The PDK used here is ASAP7 with modified .lib files: the timing, capacitance and power values were changed, while the .lef, .gds and wire RC files are unchanged. All results below are for the modified .lib, and differ from what the original PDK gives.

`src/rtl/sb_tx_pkt_serializer.sv`:
```
// Purpose: sideband TX back-end; queues framed packets in a FIFO and shifts each one out LSB-first with a TXCKSB clock enable.
// Latency: push accepted at edge N, head loaded at edge N+1, first bit on the lane in the cycle after N+1; each packet is PKT_W bits, then GAP_UI idle cycles, then 1 IDLE cycle.
// Backpressure: o_full/o_almost_full warn the producer; a push while full is dropped and latches o_overflow; i_tx_en low holds the queue after the in-flight packet.
// Ports: i_clk/i_rst_n clock and async active-low reset; i_wr_en/i_wr_data packet push; i_tx_en start permit; i_flush sync abort;
//        o_full/o_empty/o_almost_full/o_count/o_overflow FIFO status; o_ser_data/o_clk_en serial lane; o_pkt_done last-bit pulse; o_busy serializer active.
module sb_tx_pkt_serializer #(
    parameter int PKT_W     = 64,
    parameter int DEPTH     = 4,
    parameter int GAP_UI    = 32,
    parameter int AF_THRESH = 3
) (
    input  logic                       i_clk,
    input  logic                       i_rst_n,
    input  logic                       i_wr_en,
    input  logic [PKT_W-1:0]           i_wr_data,
    input  logic                       i_tx_en,
    input  logic                       i_flush,
    output logic                       o_full,
    output logic                       o_empty,
    output logic                       o_almost_full,
    output logic [$clog2(DEPTH+1)-1:0] o_count,
    output logic                       o_overflow,
    output logic                       o_ser_data,
    output logic                       o_clk_en,
    output logic                       o_pkt_done,
    output logic                       o_busy
);

    localparam int CW = $clog2(DEPTH+1);
    localparam int AW = $clog2(DEPTH);
    localparam int BW = $clog2(PKT_W);
    // Keep the gap counter at least one bit wide so GAP_UI of 0 or 1 still elaborates.
    localparam int GW = (GAP_UI > 1) ? $clog2(GAP_UI) : 1;

    localparam logic [BW-1:0] BIT_LAST  = BW'(PKT_W-1);
    localparam logic [BW-1:0] BIT_PENUL = BW'(PKT_W-2);
    localparam logic [GW-1:0] GAP_LAST  = GW'((GAP_UI > 0) ? GAP_UI-1 : 0);

    localparam logic [1:0] ST_IDLE  = 2'd0;
    localparam logic [1:0] ST_SHIFT = 2'd1;
    localparam logic [1:0] ST_GAP   = 2'd2;

    logic [PKT_W-1:0] mem_q [DEPTH];
    logic [AW-1:0]    wptr_q, wptr_d, rptr_q, rptr_d;
    logic [CW-1:0]    count_q, count_d;
    logic             full_q, full_d, empty_q, empty_d, af_q, af_d, ovf_q, ovf_d;
    logic [1:0]       state_q, state_d;
    logic [PKT_W-1:0] shreg_q, shreg_d;
    logic [BW-1:0]    bit_cnt_q, bit_cnt_d;
    logic [GW-1:0]    gap_cnt_q, gap_cnt_d;
    logic             ser_q, ser_d, clk_en_q, clk_en_d, done_q, done_d;
    logic             push, pop;

    // Push and pop are both judged on registered flags; flush overrides both.
    assign push = i_wr_en && !full_q && !i_flush;
    assign pop  = (state_q == ST_IDLE) && !empty_q && i_tx_en && !i_flush;

    always_comb begin
        wptr_d  = wptr_q;
        rptr_d  = rptr_q;
        count_d = count_q;
        ovf_d   = ovf_q | (i_wr_en && full_q);
        if (push) wptr_d = wptr_q + 1'b1;
        if (pop)  rptr_d = rptr_q + 1'b1;
        if (push && !pop)      count_d = count_q + 1'b1;
        else if (pop && !push) count_d = count_q - 1'b1;
        if (i_flush) begin
            wptr_d  = '0;
            rptr_d  = '0;
            count_d = '0;
            ovf_d   = 1'b0;
        end
        full_d  = (count_d == CW'(DEPTH));
        empty_d = (count_d == '0);
        af_d    = (count_d >= CW'(AF_THRESH));
    end

    // The lane outputs are computed one cycle ahead so they leave straight from flops.
    always_comb begin
        state_d   = state_q;
        shreg_d   = shreg_q;
        bit_cnt_d = bit_cnt_q;
        gap_cnt_d = gap_cnt_q;
        ser_d     = 1'b0;
        clk_en_d  = 1'b0;
        done_d    = 1'b0;
        case (state_q)
            ST_IDLE: begin
                if (pop) begin
                    ser_d     = mem_q[rptr_q][0];
                    shreg_d   = mem_q[rptr_q] >> 1;
                    clk_en_d  = 1'b1;
                    bit_cnt_d = '0;
                    state_d   = ST_SHIFT;
                end
            end
            ST_SHIFT: begin
                if (bit_cnt_q == BIT_LAST) begin
                    gap_cnt_d = '0;
                    state_d   = (GAP_UI == 0) ? ST_IDLE : ST_GAP;
                end else begin
                    ser_d     = shreg_q[0];
                    shreg_d   = shreg_q >> 1;
                    clk_en_d  = 1'b1;
                    bit_cnt_d = bit_cnt_q + 1'b1;
                    // Raise done together with the last bit it marks.
                    done_d    = (bit_cnt_q == BIT_PENUL);
                end
            end
            ST_GAP: begin
                if (gap_cnt_q == GAP_LAST) begin
                    gap_cnt_d = '0;
                    state_d   = ST_IDLE;
                end else begin
                    gap_cnt_d = gap_cnt_q + 1'b1;
                end
            end
            default: state_d = ST_IDLE;
        endcase
        if (i_flush) begin
            state_d   = ST_IDLE;
            bit_cnt_d = '0;
            gap_cnt_d = '0;
            ser_d     = 1'b0;
            clk_en_d  = 1'b0;
            done_d    = 1'b0;
        end
    end

    // Packet storage needs no reset; validity is tracked by the pointers.
    always_ff @(posedge i_clk) begin
        if (push) mem_q[wptr_q] <= i_wr_data;
    end

    always_ff @(posedge i_clk or negedge i_rst_n) begin
        if (!i_rst_n) begin
            wptr_q    <= '0;
            rptr_q    <= '0;
            count_q   <= '0;
            full_q    <= 1'b0;
            empty_q   <= 1'b1;
            af_q      <= 1'b0;
            ovf_q     <= 1'b0;
            state_q   <= ST_IDLE;
            shreg_q   <= '0;
            bit_cnt_q <= '0;
            gap_cnt_q <= '0;
            ser_q     <= 1'b0;
            clk_en_q  <= 1'b0;
            done_q    <= 1'b0;
        end else begin
            wptr_q    <= wptr_d;
            rptr_q    <= rptr_d;
            count_q   <= count_d;
            full_q    <= full_d;
            empty_q   <= empty_d;
            af_q      <= af_d;
            ovf_q     <= ovf_d;
            state_q   <= state_d;
            shreg_q   <= shreg_d;
            bit_cnt_q <= bit_cnt_d;
            gap_cnt_q <= gap_cnt_d;
            ser_q     <= ser_d;
            clk_en_q  <= clk_en_d;
            done_q    <= done_d;
        end
    end

    assign o_full        = full_q;
    assign o_empty       = empty_q;
    assign o_almost_full = af_q;
    assign o_count       = count_q;
    assign o_overflow    = ovf_q;
    assign o_ser_data    = ser_q;
    assign o_clk_en      = clk_en_q;
    assign o_pkt_done    = done_q;
    assign o_busy        = (state_q != ST_IDLE);

endmodule

```
`config.mk`:
```
export PLATFORM = asap7
export DESIGN_NAME = sb_tx_pkt_serializer
export DESIGN_NICKNAME = d
export VERILOG_FILES = /design/src/rtl/sb_tx_pkt_serializer.sv
export SDC_FILE = /design/constraint.sdc
export NUM_CORES = 1
export LEC_CHECK = 0
export BC_NLDM_LIB_FILES = /design/modified/asap7sc7p5t_AO_RVT_FF_nldm_211120.lib /design/modified/asap7sc7p5t_INVBUF_RVT_FF_nldm_220122.lib /design/modified/asap7sc7p5t_OA_RVT_FF_nldm_211120.lib /design/modified/asap7sc7p5t_SIMPLE_RVT_FF_nldm_211120.lib /design/modified/asap7sc7p5t_SEQ_RVT_FF_nldm_220123.lib
export BUFFER_PORTS_ARGS = -buffer_cell BUFx2_ASAP7_75t_R
export CAP_MARGIN = 40
export CORE_ASPECT_RATIO = 1.5
export CORE_UTILIZATION = 40
export CORNER = BC
export DETAILED_ROUTE_END_ITERATION = 12
export GPL_TIMING_DRIVEN = 1
export PLACE_DENSITY_LB_ADDON = 0.3
export SLEW_MARGIN = 30
export SYNTH_ARGS = -nofsm -noshare
export SYNTH_HDL_FRONTEND = slang
export SYNTH_SLANG_ARGS = --single-unit
export TNS_END_PERCENT = 100
```
`constraint.sdc`:
```
# times in ps, capacitances in fF
create_clock -name i_clk -period 555 [get_ports i_clk]
set_input_delay 166.5 -clock i_clk [delete_from_list [all_inputs] [get_ports i_clk]]
set_output_delay 166.5 -clock i_clk [all_outputs]
set_load 5 [all_outputs]
```
`asap7_excerpts/config.mk`:
```
# From asap7/config.mk (excerpt)
# A value set with ?= is a default, which the design's own settings replace.
export DONT_USE_CELLS          = *x1p*_ASAP7* *xp*_ASAP7*
export DONT_USE_CELLS          += SDF* ICG*
export IO_PLACER_H             ?= M4
export IO_PLACER_V             ?= M5
export PLACE_DENSITY ?= 0.60
export MIN_ROUTING_LAYER       ?= M2
export MIN_CLK_ROUTING_LAYER   ?= M4
export MAX_ROUTING_LAYER       ?= M7
```
`asap7_excerpts/tech.lef`:
```
# From asap7/lef/asap7_tech_1x_201209.lef (excerpt)
LAYER M2
  TYPE ROUTING ;
  DIRECTION HORIZONTAL ;
  WIDTH 0.018 ;
  PITCH 0.045 0.036 ;
END M2
LAYER M3
  TYPE ROUTING ;
  DIRECTION VERTICAL ;
  PITCH 0.036 ;
  WIDTH 0.018 ;
END M3
LAYER M4
  TYPE ROUTING ;
  DIRECTION HORIZONTAL ;
  PITCH 0.048 ;
  WIDTH 0.024 ;
END M4
LAYER M5
  TYPE ROUTING ;
  DIRECTION VERTICAL ;
  PITCH 0.048 ;
  WIDTH 0.024 ;
END M5
LAYER M6
  TYPE ROUTING ;
  DIRECTION HORIZONTAL ;
  PITCH 0.064 ;
  WIDTH 0.032 ;
END M6
LAYER M7
  TYPE ROUTING ;
  DIRECTION VERTICAL ;
  PITCH 0.064 ;
  WIDTH 0.032 ;
  TYPE ROUTING ;
  DIRECTION VERTICAL ;
END M7
# From asap7/lef/asap7sc7p5t_28_R_1x_220121a.lef (excerpt)
SITE asap7sc7p5t
  CLASS CORE ;
  SIZE 0.054 BY 0.270 ;
END asap7sc7p5t
```
`asap7_excerpts/setRC.tcl`:
```
# From asap7/setRC.tcl (excerpt)
# kohm/um and fF/um, for estimates until the routed wires are extracted.
set_layer_rc -layer M2 -resistance 4.62311E-02 -capacitance 1.84542E-01
set_layer_rc -layer M3 -resistance 3.63251E-02 -capacitance 1.53955E-01
set_layer_rc -layer M4 -resistance 2.03083E-02 -capacitance 1.89434E-01
set_layer_rc -layer M5 -resistance 1.93005E-02 -capacitance 1.71593E-01
set_layer_rc -layer M6 -resistance 1.18619E-02 -capacitance 1.76146E-01
set_layer_rc -layer M7 -resistance 1.25311E-02 -capacitance 1.47030E-01
set_wire_rc -signal -resistance 3.23151E-02 -capacitance 1.73323E-01
set_wire_rc -clock -resistance 5.13971E-02 -capacitance 1.44549E-01
```
`asap7_excerpts/modified/cells.lib`:
```
/* modified .lib: these are not the original PDK's values */
/* Excerpt of the modified library that the flow read. Cells: for some kinds of gate, the type with
   the most total area after synthesis. It also covers part of the worst setup path after layout.
   Delay tables are given for some arcs of that path, cut to the rows and columns near its slews and
   loads. Where several tables fit an arc's edges, the slowest sets its delay; tables that set no
   delay on this path are left out. Further tables are examples, with their first few index points
   only. Units and nominal conditions, the same in each file, are given once. Other cells,
   attributes and tables are omitted. */
/* /design/modified/asap7sc7p5t_AO_RVT_FF_nldm_211120.lib (modified) */
library (asap7sc7p5t_AO_RVT_FF_nldm_211120) {
  delay_model : table_lookup;
  capacitive_load_unit (1,ff);
  leakage_power_unit : "1pW";
  time_unit : "1ps";
  voltage_unit : "1V";
  nom_voltage : 0.77;
  lu_table_template (delay_template_7x7_x1) {
    variable_1 : input_net_transition;
    variable_2 : total_output_net_capacitance;
  }
  power_lut_template (power_template_7x7_x1) {
    variable_1 : input_transition_time;
    variable_2 : total_output_net_capacitance;
  }
  cell (AO21x1_ASAP7_75t_R) {
    area : 0.08748;
    leakage_power () {
      value : 56.5904;
    }
    pin (Y) {
      direction : output;
      function : "(A1 * A2) + (B)";
      timing () {
        related_pin : "A1";
        timing_sense : positive_unate;
        timing_type : combinational;
        cell_rise (delay_template_7x7_x1) {
          index_1 ("5, 10");
          index_2 ("0.72, 1.44, 2.88");
          values ( \
            "15.3819, 18.2195, 23.3021", \
            "16.4771, 19.3194, 24.3953" \
          );
        }
      }
      internal_power () {
        related_pin : "B";
        when : "(!A1 * !A2)";
        rise_power (power_template_7x7_x1) {
          index_1 ("5, 10, 20");
          index_2 ("0.72, 1.44");
          values ( \
            "0.133282, 0.139553", \
            "0.126883, 0.132042", \
            "0.123136, 0.127813" \
          );
        }
      }
    }
    pin (A1) {
      direction : input;
      capacitance : 0.564207;
    }
    pin (A2) {
      direction : input;
      capacitance : 0.577097;
    }
    pin (B) {
      direction : input;
      capacitance : 0.577361;
    }
  }
}
/* /design/modified/asap7sc7p5t_INVBUF_RVT_FF_nldm_220122.lib (modified) */
library (asap7sc7p5t_INVBUF_RVT_FF_nldm_211120) {
  lu_table_template (delay_template_7x7_x1) {
    variable_1 : input_net_transition;
    variable_2 : total_output_net_capacitance;
  }
  cell (BUFx2_ASAP7_75t_R) {
    area : 0.0729;
    leakage_power () {
      value : 51.3174;
    }
    pin (Y) {
      direction : output;
      function : "A";
      timing () {
        related_pin : "A";
        timing_sense : positive_unate;
        timing_type : combinational;
        cell_rise (delay_template_7x7_x1) {
          index_1 ("5, 10, 20");
          index_2 ("5.76, 11.52");
          values ( \
            "24.0586, 33.7586", \
            "25.9819, 35.6801", \
            "29.3668, 39.0636" \
          );
        }
      }
    }
    pin (A) {
      direction : input;
      capacitance : 0.565501;
    }
  }
  cell (INVx1_ASAP7_75t_R) {
    area : 0.04374;
    leakage_power () {
      value : 16.3081;
    }
    pin (Y) {
      direction : output;
      function : "!A";
      timing () {
        related_pin : "A";
        timing_sense : negative_unate;
        timing_type : combinational;
        cell_fall (delay_template_7x7_x1) {
          index_1 ("20, 40, 80");
          index_2 ("5.76, 11.52");
          values ( \
            "23.3741, 37.8789", \
            "29.9749, 44.9976", \
            "39.1896, 58.3385" \
          );
        }
      }
    }
    pin (A) {
      direction : input;
      capacitance : 0.635856;
    }
  }
}
/* /design/modified/asap7sc7p5t_OA_RVT_FF_nldm_211120.lib (modified) */
library (asap7sc7p5t_OA_RVT_FF_nldm_211120) {
  lu_table_template (delay_template_7x7_x1) {
    variable_1 : input_net_transition;
    variable_2 : total_output_net_capacitance;
  }
  power_lut_template (power_template_7x7_x1) {
    variable_1 : input_transition_time;
    variable_2 : total_output_net_capacitance;
  }
  cell (OA211x2_ASAP7_75t_R) {
    area : 0.11664;
    leakage_power () {
      value : 94.4882;
    }
    pin (Y) {
      direction : output;
      function : "(A1 * B * C) + (A2 * B * C)";
      timing () {
        related_pin : "B";
        timing_sense : positive_unate;
        timing_type : combinational;
        when : "(A1 * A2 * C)";
        cell_fall (delay_template_7x7_x1) {
          index_1 ("160, 320");
          index_2 ("1.44, 2.88, 5.76");
          values ( \
            "69.849, 73.5046, 79.0806", \
            "96.4056, 100.521, 106.772" \
          );
        }
      }
      internal_power () {
        related_pin : "C";
        when : "(!A1 * A2 * B)";
        rise_power (power_template_7x7_x1) {
          index_1 ("5, 10");
          index_2 ("1.44, 2.88");
          values ( \
            "0.210428, 0.215929", \
            "0.208476, 0.213791" \
          );
        }
      }
    }
    pin (A1) {
      direction : input;
      capacitance : 0.546578;
    }
    pin (A2) {
      direction : input;
      capacitance : 0.576123;
    }
    pin (B) {
      direction : input;
      capacitance : 0.441387;
    }
    pin (C) {
      direction : input;
      capacitance : 0.451734;
    }
  }
}
/* /design/modified/asap7sc7p5t_SIMPLE_RVT_FF_nldm_211120.lib (modified) */
library (asap7sc7p5t_SIMPLE_RVT_FF_nldm_250407) {
  lu_table_template (delay_template_7x7) {
    variable_1 : input_net_transition;
    variable_2 : total_output_net_capacitance;
  }
  cell (AND2x2_ASAP7_75t_R) {
    area : 0.08748;
    cell_leakage_power : 49.3503;
    leakage_power () {
      value : 49.3503;
    }
    pin (Y) {
      direction : output;
      function : "(A * B)";
    }
    pin (A) {
      direction : input;
      capacitance : 0.458077;
    }
    pin (B) {
      direction : input;
      capacitance : 0.467379;
    }
  }
  cell (AND2x4_ASAP7_75t_R) {
    area : 0.1458;
    pin (Y) {
      direction : output;
      function : "(A * B)";
      timing () {
        related_pin : "A";
        timing_sense : positive_unate;
        timing_type : combinational;
        cell_fall (delay_template_7x7) {
          index_1 ("40, 80, 160");
          index_2 ("2.88, 5.76");
          values ( \
            "35.1145, 38.4725", \
            "45.577, 49.1897", \
            "60.693, 64.6651" \
          );
        }
      }
    }
    pin (A) {
      direction : input;
      capacitance : 0.913915;
    }
    pin (B) {
      direction : input;
      capacitance : 0.880713;
    }
  }
  cell (NAND2x1_ASAP7_75t_R) {
    area : 0.08748;
    cell_leakage_power : 53.3066;
    leakage_power () {
      value : 53.3066;
    }
    pin (Y) {
      direction : output;
      function : "(!A) + (!B)";
      timing () {
        related_pin : "A";
        timing_sense : negative_unate;
        timing_type : combinational;
        cell_rise (delay_template_7x7) {
          index_1 ("5, 10");
          index_2 ("0.72, 1.44");
          values ( \
            "8.84063, 11.1232", \
            "10.7091, 13.0053" \
          );
        }
      }
    }
    pin (A) {
      direction : input;
      capacitance : 1.12214;
    }
    pin (B) {
      direction : input;
      capacitance : 1.12377;
    }
  }
  cell (NOR2x1_ASAP7_75t_R) {
    area : 0.08748;
    cell_leakage_power : 24.7714;
    leakage_power () {
      value : 24.7714;
    }
    pin (Y) {
      direction : output;
      function : "(!A * !B)";
      timing () {
        related_pin : "A";
        timing_sense : negative_unate;
        timing_type : combinational;
        cell_rise (delay_template_7x7) {
          index_1 ("5, 10");
          index_2 ("0.72, 1.44");
          values ( \
            "7.34494, 9.38989", \
            "8.66425, 10.7745" \
          );
        }
      }
    }
    pin (A) {
      direction : input;
      capacitance : 1.02407;
    }
    pin (B) {
      direction : input;
      capacitance : 1.03794;
    }
  }
  cell (OR3x1_ASAP7_75t_R) {
    area : 0.08748;
    cell_leakage_power : 44.4121;
    leakage_power () {
      value : 44.4121;
    }
    pin (Y) {
      direction : output;
      function : "(A) + (B) + (C)";
      timing () {
        related_pin : "A";
        timing_sense : positive_unate;
        timing_type : combinational;
        cell_rise (delay_template_7x7) {
          index_1 ("5, 10");
          index_2 ("0.72, 1.44, 2.88");
          values ( \
            "8.98698, 10.8595, 14.3692", \
            "10.253, 12.1279, 15.6443" \
          );
        }
      }
    }
    pin (A) {
      direction : input;
      capacitance : 0.516419;
    }
    pin (B) {
      direction : input;
      capacitance : 0.484418;
    }
    pin (C) {
      direction : input;
      capacitance : 0.510552;
    }
  }
  cell (TIEHIx1_ASAP7_75t_R) {
    area : 0.04374;
    cell_leakage_power : 0.56215;
    leakage_power () {
      value : 0.56215;
    }
    pin (H) {
      direction : output;
      function : "1";
    }
  }
  cell (XNOR2x2_ASAP7_75t_R) {
    area : 0.16038;
    cell_leakage_power : 103.425;
    leakage_power () {
      value : 103.425;
    }
    pin (Y) {
      direction : output;
      function : "(A * B) + (!A * !B)";
      timing () {
        related_pin : "A";
        timing_sense : non_unate;
        timing_type : combinational;
        cell_rise (delay_template_7x7) {
          index_1 ("5, 10, 20");
          index_2 ("1.44, 2.88, 5.76");
          values ( \
            "27.7853, 30.8236, 36.2785", \
            "29.3335, 32.3791, 37.8285", \
            "32.0433, 35.085, 40.5484" \
          );
        }
      }
    }
    pin (A) {
      direction : input;
      capacitance : 1.158;
    }
    pin (B) {
      direction : input;
      capacitance : 1.08534;
    }
  }
}
/* /design/modified/asap7sc7p5t_SEQ_RVT_FF_nldm_220123.lib (modified) */
library (asap7sc7p5t_SEQ_RVT_FF_nldm_220123) {
  lu_table_template (delay_template_7x7) {
    variable_1 : input_net_transition;
    variable_2 : total_output_net_capacitance;
  }
  power_lut_template (passive_power_template_7x1) {
    variable_1 : input_transition_time;
  }
  cell (DFFHQNx1_ASAP7_75t_R) {
    area : 0.2916;
    leakage_power () {
      value : 70.8281;
    }
    pin (QN) {
      direction : output;
      function : "IQN";
      timing () {
        related_pin : "CLK";
        timing_sense : non_unate;
        timing_type : rising_edge;
        cell_rise (delay_template_7x7) {
          index_1 ("5, 10");
          index_2 ("0.72, 1.44");
          values ( \
            "37.1304, 40.7948", \
            "38.8606, 42.4812" \
          );
        }
      }
    }
    pin (CLK) {
      direction : input;
      capacitance : 0.52723;
      internal_power () {
        when : "(!D * !QN)";
        fall_power (passive_power_template_7x1) {
          index_1 ("5, 10, 20");
          values ( \
            "0.671543, 0.666122, 0.661298" \
          );
        }
      }
    }
    pin (D) {
      direction : input;
      capacitance : 0.627563;
    }
    ff (IQN,IQNN) {
      clocked_on : "CLK";
      next_state : "!D";
    }
  }
}
```
The following results are with the modified .lib, not the original.
Word level (Yosys, flattened, before mapping)
Memories as Yosys holds them, arrays and structs flattened.
Cells that the tools add are included.
Cells by class
  add/sub/neg operators: 6
  order comparisons: 1
  equal/unequal tests: 12
  multiplexer cells: 37
  bitwise logic cells: 1
  reduce and logical (&&, ||, !) cells: 25
Operator list (count)
  $mux 64: 2
  $pmux 64 s2: 1
  $mux 6: 3
  $mux 2: 8
  $mux 5: 3
  $eq 6x6->1 const B: 2
  $mux 1: 12
  $ne 3x3->1 const B: 4
  $pmux 6 s2: 1
  $pmux 5 s2: 1
  $mux 3: 3
  $reduce_and 3->1: 3
  $logic_and 1x1->1: 8
  $reduce_bool 2->1: 4
  $add 6x1->6 const B: 1
  $pmux 2 s3: 1
  $reduce_bool 3->1: 2
  $add 5x1->5 const B: 1
  $eq 5x5->1 const B: 1
  $logic_not 1->1: 5
  $add 2x1->2 const B: 2
  $ne 2x2->1 const B: 2
  $pmux 1 s2: 2
  $add 3x1->3 const B: 1
  9 further kinds: 9
Word-level totals
  register bits after elaboration: 91
  memory bits (writable): 256
  input bits: 69
  output and inout port bits: 11
  logic and storage cells: 97
  memories kept: 1
Memory list
  mem_q: depth 4, width 64, read ports 1, clocked after Yosys merged registers in 0, wr ports 1, line 43  | logic [PKT_W-1:0] mem_q [DEPTH];

Longest topological paths before layout
  word-level depth: 9
  depth in mapped cells: 8
  mapped depth without buffers: 5

Worst setup path before layout
No wires, ideal clock.
  path type: input -> register
  start point: input i_flush
  end point: memory mem_q[0][24]
  library setup time: 16.9 ps
  arrival: 339.3 ps
  required time: 538.1 ps
  path slack: 198.7 ps
  cell stages on the path: 6
  path buffers: 3
  cell sequence: INVx1 AND5x1 BUFx2 BUFx2 BUFx2 AO21x1
Between the ends
  longest elaborated chain between the ends: 4
RTL lines
  from (decl): line 17  | input logic i_flush,
  $logic_not 1->1: line 55  | assign push = i_wr_en && !full_q && !i_flush;
  $logic_and 1x1->1: line 55
  $mux 1: line 132  | if (push) mem_q[wptr_q] <= i_wr_data;
  $mux 1 (implied by the code): line 132
  to (decl): line 43
No other way between the ends.

Worst setup path after layout
  start point: input i_flush
  end point: register shreg_q[14]
Between the ends
  longest elaborated chain between the ends: 4
RTL lines
  $logic_not 1->1: line 56  | assign pop = (state_q == ST_IDLE) && !empty_q && i_tx_en && !i_flush;
  $logic_and 1x1->1: line 56
  $ne 2x2->1 (no source line)
  $reduce_and 3->1 (no source line)
  to (signal assigned): line 160  | shreg_q <= shreg_d;
  to (decl): line 48  | logic [PKT_W-1:0] shreg_q, shreg_d;
No other way between the ends.
A chain may end at the register's enable or synchronous reset.

The excerpt's cells in the synthesized netlist
Cells by type
  DFFHQNx1: count 256, area of all instances 74.650 µm²
  AO21x1: count 325, area of all instances 28.431 µm²
  OA211x2: count 189, area of all instances 22.045 µm²
  NOR2x1: count 207, area of all instances 18.108 µm²
  NAND2x1: count 133, area of all instances 11.635 µm²
  INVx1: count 212, area of all instances 9.273 µm²
  BUFx2: count 118, area of all instances 8.602 µm²
  OR3x1: count 67, area of all instances 5.861 µm²
  AND2x2: count 65, area of all instances 5.686 µm²
  XNOR2x2: count 6, area of all instances 0.962 µm²
  AND2x4: count 1, area of all instances 0.146 µm²
  TIEHIx1: count 1, area of all instances 0.044 µm²
  types not in the excerpt (22): count 168, area of all instances 42.719 µm²
  total: count 1748, area of all instances 228.162 µm²

Worst setup path after layout, arc by arc
Loads are pin plus wire capacitance. Wire resistance can move a delay away from a plain table lookup.
Launch
  path type: input -> register
  arrival at the input port: 166.5 ps
Arcs
  BUFx2: pins A->Y, transitions rise->rise, input wire delay 0.0 ps, input transition 0.1 ps, fanout 14, load 11.06 fF, cell delay 29.2 ps
  INVx1: pins A->Y, transitions rise->fall, input wire delay 2.4 ps, input transition 48.6 ps, fanout 14, load 10.98 fF, cell delay 45.4 ps
  AND2x4: pins A->Y, transitions fall->fall, input wire delay 1.4 ps, input transition 71.3 ps, fanout 7, load 5.37 fF, cell delay 46.1 ps
  AO21x2: pins B->Y, transitions fall->fall, input wire delay 0.6 ps, input transition 18.0 ps, fanout 62, load 40.57 fF, cell delay 67.4 ps
  OA211x2: pins B->Y, transitions fall->fall, input wire delay 31.9 ps, input transition 174.7 ps, fanout 1, load 0.73 fF, cell delay 70.5 ps
  AO21x2: pins B->Y, transitions fall->fall, input wire delay 0.1 ps, input transition 15.2 ps, fanout 1, load 0.70 fF, cell delay 24.0 ps
At the end point
  arrival: 485.5 ps
  required time: 629.2 ps
  path slack: 143.7 ps

The following results are with the modified .lib, not the original.
==> impl_metrics.py <==
metrics = {
    "outcome": {
        "status": "complete, no violations",
    },
    "final_layout": {
        "drive_gt1_frac": 0.237,
        "nNetsFinal": 1899,
        "fillers": 2792,
        "diodes": 0,
        "area_delta_synth_final_pct": 7.30,
    },
    "setup_path": {
        "crit_top_cell": "AO21x2",
        "path_buf_inv": 2,
        "critPathTopFamily": "compound AO/OA/AOI/OAI gates",
        "max_stage_delay_ps": 70,
        "arrival_ps": 485,
        "start_kind": "input pin",
        "crit_type": "input pin to flip-flop",
        "required_ps": 629,
        "cp_max_fo": 62,
        "endpoint_kind": "flip-flop",
        "path_cells": "BUFx2 -> INVx1 -> AND2x4 -> AO21x2 -> OA211x2 -> AO21x2",
        "slowest_stage": "OA211x2",
    },
    "grt": {
        "grt_pass1_vias": 13900,
        "grt_use_total": 0.0789,
        "grtUsagem3": 0.177,
        "grt_first_pass_wirelength_um": 6970,
        "grt_use_m4": 0.0114,
        "grt_start_max_net_pins": 67,
        "overflow": 0,
        "grt_util_m2": 0.177,
        "globalRoute.busiestLayer": "M3",
    },
    "route": {
        "via_per_inst": 7.14,
        "routed_wl_um": 4410,
        "remaining_drc_errors": 0,
        "vias": 14700,
        "wire_per_inst_um": 2.14,
        "drtIter0Drc": 339,
        "ant_nets": 0,
        "drtPass1Iterations": 4,
    },
    "pwr": {
        "power_density_nw_per_um2": 12500,
        "power_uw": 3070,
        "switchingPower_uw": 981,
        "p_sw_frac": 0.320,
        "clkPwrFrac": 0.176,
        "ir_worst_vdd_uv": 3460,
        "seq_power_share": 0.506,
        "p_int_uw": 2080,
        "p_leak_uw": 0.0828,
        "pwr-share-comb": 0.317,
    },
    "die": {
        "start_util": 0.402,
        "coreArea_um2": 567,
        "die_w_um": 21.5,
        "rows": 108,
        "die_h_um": 31.3,
        "ios": 80,
        "dieArea_um2": 672,
    },
    "clocking": {
        "cts.sinks": 346,
        "cts_hold_buf": 0,
        "clock_latency_ps": 86,
        "postCtsSetupBuffers": 0,
        "cts-root-buf": "BUFx8",
        "htree_levels": 1,
        "ctsResizeCount": 0,
        "cts_tree": "done",
        "cts_buffer_depth": 3,
        "cts_made_buffers": 18,
        "clkTransAtPathRegs_ps": 18,
    },
    "yosys": {
        "synth_seq_cells": 346,
        "syn-instance-count": 1748,
        "synth_warnings": 1,
        "async_flop_share": 0.260,
        "postSynthAreaPerCell_um2": 0.131,
        "seq_area_frac_synth": 0.477,
        "syn-cell-area_um2": 228,
        "synth_ff_type": "DFFHQNx1",
        "synth_cell_types": 34,
    },
    "timing": {
        "finalHoldViolations": 0,
        "setup_tns_ps": 0,
        "max_slew_margin": 0.380,
        "fin_worst_skew_ps": 8.81,
        "rsz0062_at_grt": "no",
        "max_freq_mhz": 2430,
        "worst_slew_pin_slew_ps": 198,
        "min_period_ps": 411,
        "finalMaxSlewViolations": 0,
        "setup_viol": 0,
        "post-route-period-util": 0.741,
    },
    "flow_run": {
        "drv_cap": 0,
    },
    "placement": {
        "place_hpwl_um": 2700,
        "gp_congestion": 0.526,
        "port_buffers": 79,
    },
    "hold_path": {
        "hp-class": "flip-flop to flip-flop",
    },
}
==> routing by layer <==
| layer | share of wire | wire length, um | vias to the layer above |
|---|---|---|---|
| M1 | - | - | 5839 |
| M2 | 0.39 | 1720 | 8250 |
| M3 | 0.53 | 2320 | 535 |
| M4 | 0.059 | 261 | 65 |
| M5 | 0.024 | 105 | 0 |
| M6 | 0 | 0 | 0 |
| M7 | 0 | 0 | - |
==> registers in the layout, indices dropped and copies added (netlist names), 2 cells and up <==
register	count
mem_q	256
shreg_q	63
bit_cnt_q	6
gap_cnt_q	5
o_count	3
rptr_q	2
state_q	2
wptr_q	2
==> cell usage after synthesis (all sizes together) (2+ instances only) <==
cell	number	area (um2)
OAI21	6	0.700
OR2	9	0.787
OA21	11	1.12
AOI211	2	0.350
INV	212	9.27
AND5	4	0.642
AO21	336	29.6
BUF	129	9.62
OR3	67	5.86
AND4	5	0.539
DFFASRHQN	90	34.1
AND3	6	0.525
OR4	3	0.306
NAND2	133	11.6
AOI21	3	0.350
AND2	66	5.83
NOR2	207	18.1
XNOR2	7	1.14
OA211	189	22.0
DFFHQN	256	74.6
==> cells in the final DEF (no fill, tap or decap), types with 3 or more instances in the layout <==
| cell | netlist | final |
|---|---|---|
| AND2x2 | 65 | 65 |
| AND3x1 | 6 | 6 |
| AND4x1 | 3 | 3 |
| AND5x2 | 1 | 3 |
| AO21x1 | 325 | 325 |
| AO21x2 | 11 | 11 |
| AOI21x1 | 3 | 3 |
| BUFx16f | 0 | 18 |
| BUFx2 | 118 | 81 |
| BUFx3 | 10 | 11 |
| BUFx6f | 1 | 12 |
| BUFx8 | 0 | 3 |
| DFFASRHQNx1 | 90 | 90 |
| DFFHQNx1 | 256 | 256 |
| INVx1 | 212 | 211 |
| INVx2 | 0 | 5 |
| INVx3 | 0 | 3 |
| NAND2x1 | 133 | 132 |
| NOR2x1 | 207 | 205 |
| OA211x2 | 189 | 189 |
| OA21x2 | 11 | 11 |
| OAI21x1 | 6 | 6 |
| OR2x2 | 9 | 9 |
| OR3x1 | 67 | 67 |
| OR4x1 | 3 | 3 |
| TIEHIx1 | 1 | 90 |
| XNOR2x2 | 6 | 6 |
==> logic make-up (layout without fill, tap and decap cells) <==
logic type	Yosys count	count (layout)	share of synthesized area
buffers and inverters	341	346	0.0828
and+or+nand+nor	501	501	0.194
xor gates and xnor gates	7	7	0.00498
other	1	90	0.000192
AOI/OAI and AO/OA	552	552	0.241
DFF	346	346	0.477
==> path summary, 6_finish.rpt <==
check                      slack, ps    startpoint  cells past startpoint            to
max                              144       i_flush                      6   shreg_q[14]
min                               46  gap_cnt_q[2]                      1  gap_cnt_q[2]
max reg2reg                      201    state_q[1]                      5   shreg_q[14]
min reg2reg                       46  gap_cnt_q[2]                      1  gap_cnt_q[2]
max in group asynchronous        357       i_rst_n                      2   shreg_q[36]
min in group asynchronous         97       i_rst_n                      1   shreg_q[53]
==> stage by stage <==
step	hold WS, ps	utilization	area (um2)	std cells	setup slack (ps)
6_report	46.3	0.432	245	2058	144
5_1_grt	48.1	0.432	245	2058	151
4_1_cts	46.9	0.431	245	2057	167
3_5_place_dp	46.5	0.420	238	2025	80.8
3_3_place_gp	46.2	0.419	238	2024	86.1
2_1_floorplan	44.7	-	232	1837	199
==> power groups by stage <==
| stage | clock [uW] | sequential (uW) | combinational (uW) |
|---|---|---|---|
| 2_1_floorplan | 0 | 1560 | 872 |
| 3_3_place_gp | 0 | 1580 | 954 |
| 3_5_place_dp | 0 | 1580 | 965 |
| 4_1_cts | 548 | 1550 | 972 |
| 5_1_grt | 570 | 1570 | 1030 |
| 6_report | 540 | 1550 | 973 |
==> area by class of cell <==
| type | count | area, um2 | share of cell area |
|---|---|---|---|
| Timing Repair Buffer | 102 | 8.95 | 0.0366 |
| Clock inverter | 9 | 0.642 | 0.00262 |
| Tie cell | 90 | 3.94 | 0.0161 |
| Tap cell | 216 | 6.30 | 0.0257 |
| Multi-Input combinational cell | 1060 | 101 | 0.412 |
| Clock buffer | 23 | 5.96 | 0.0244 |
| Inverter | 212 | 9.29 | 0.0379 |
| Sequential cell | 346 | 109 | 0.444 |
No activity file was read; power rests on OpenSTA's default activity.
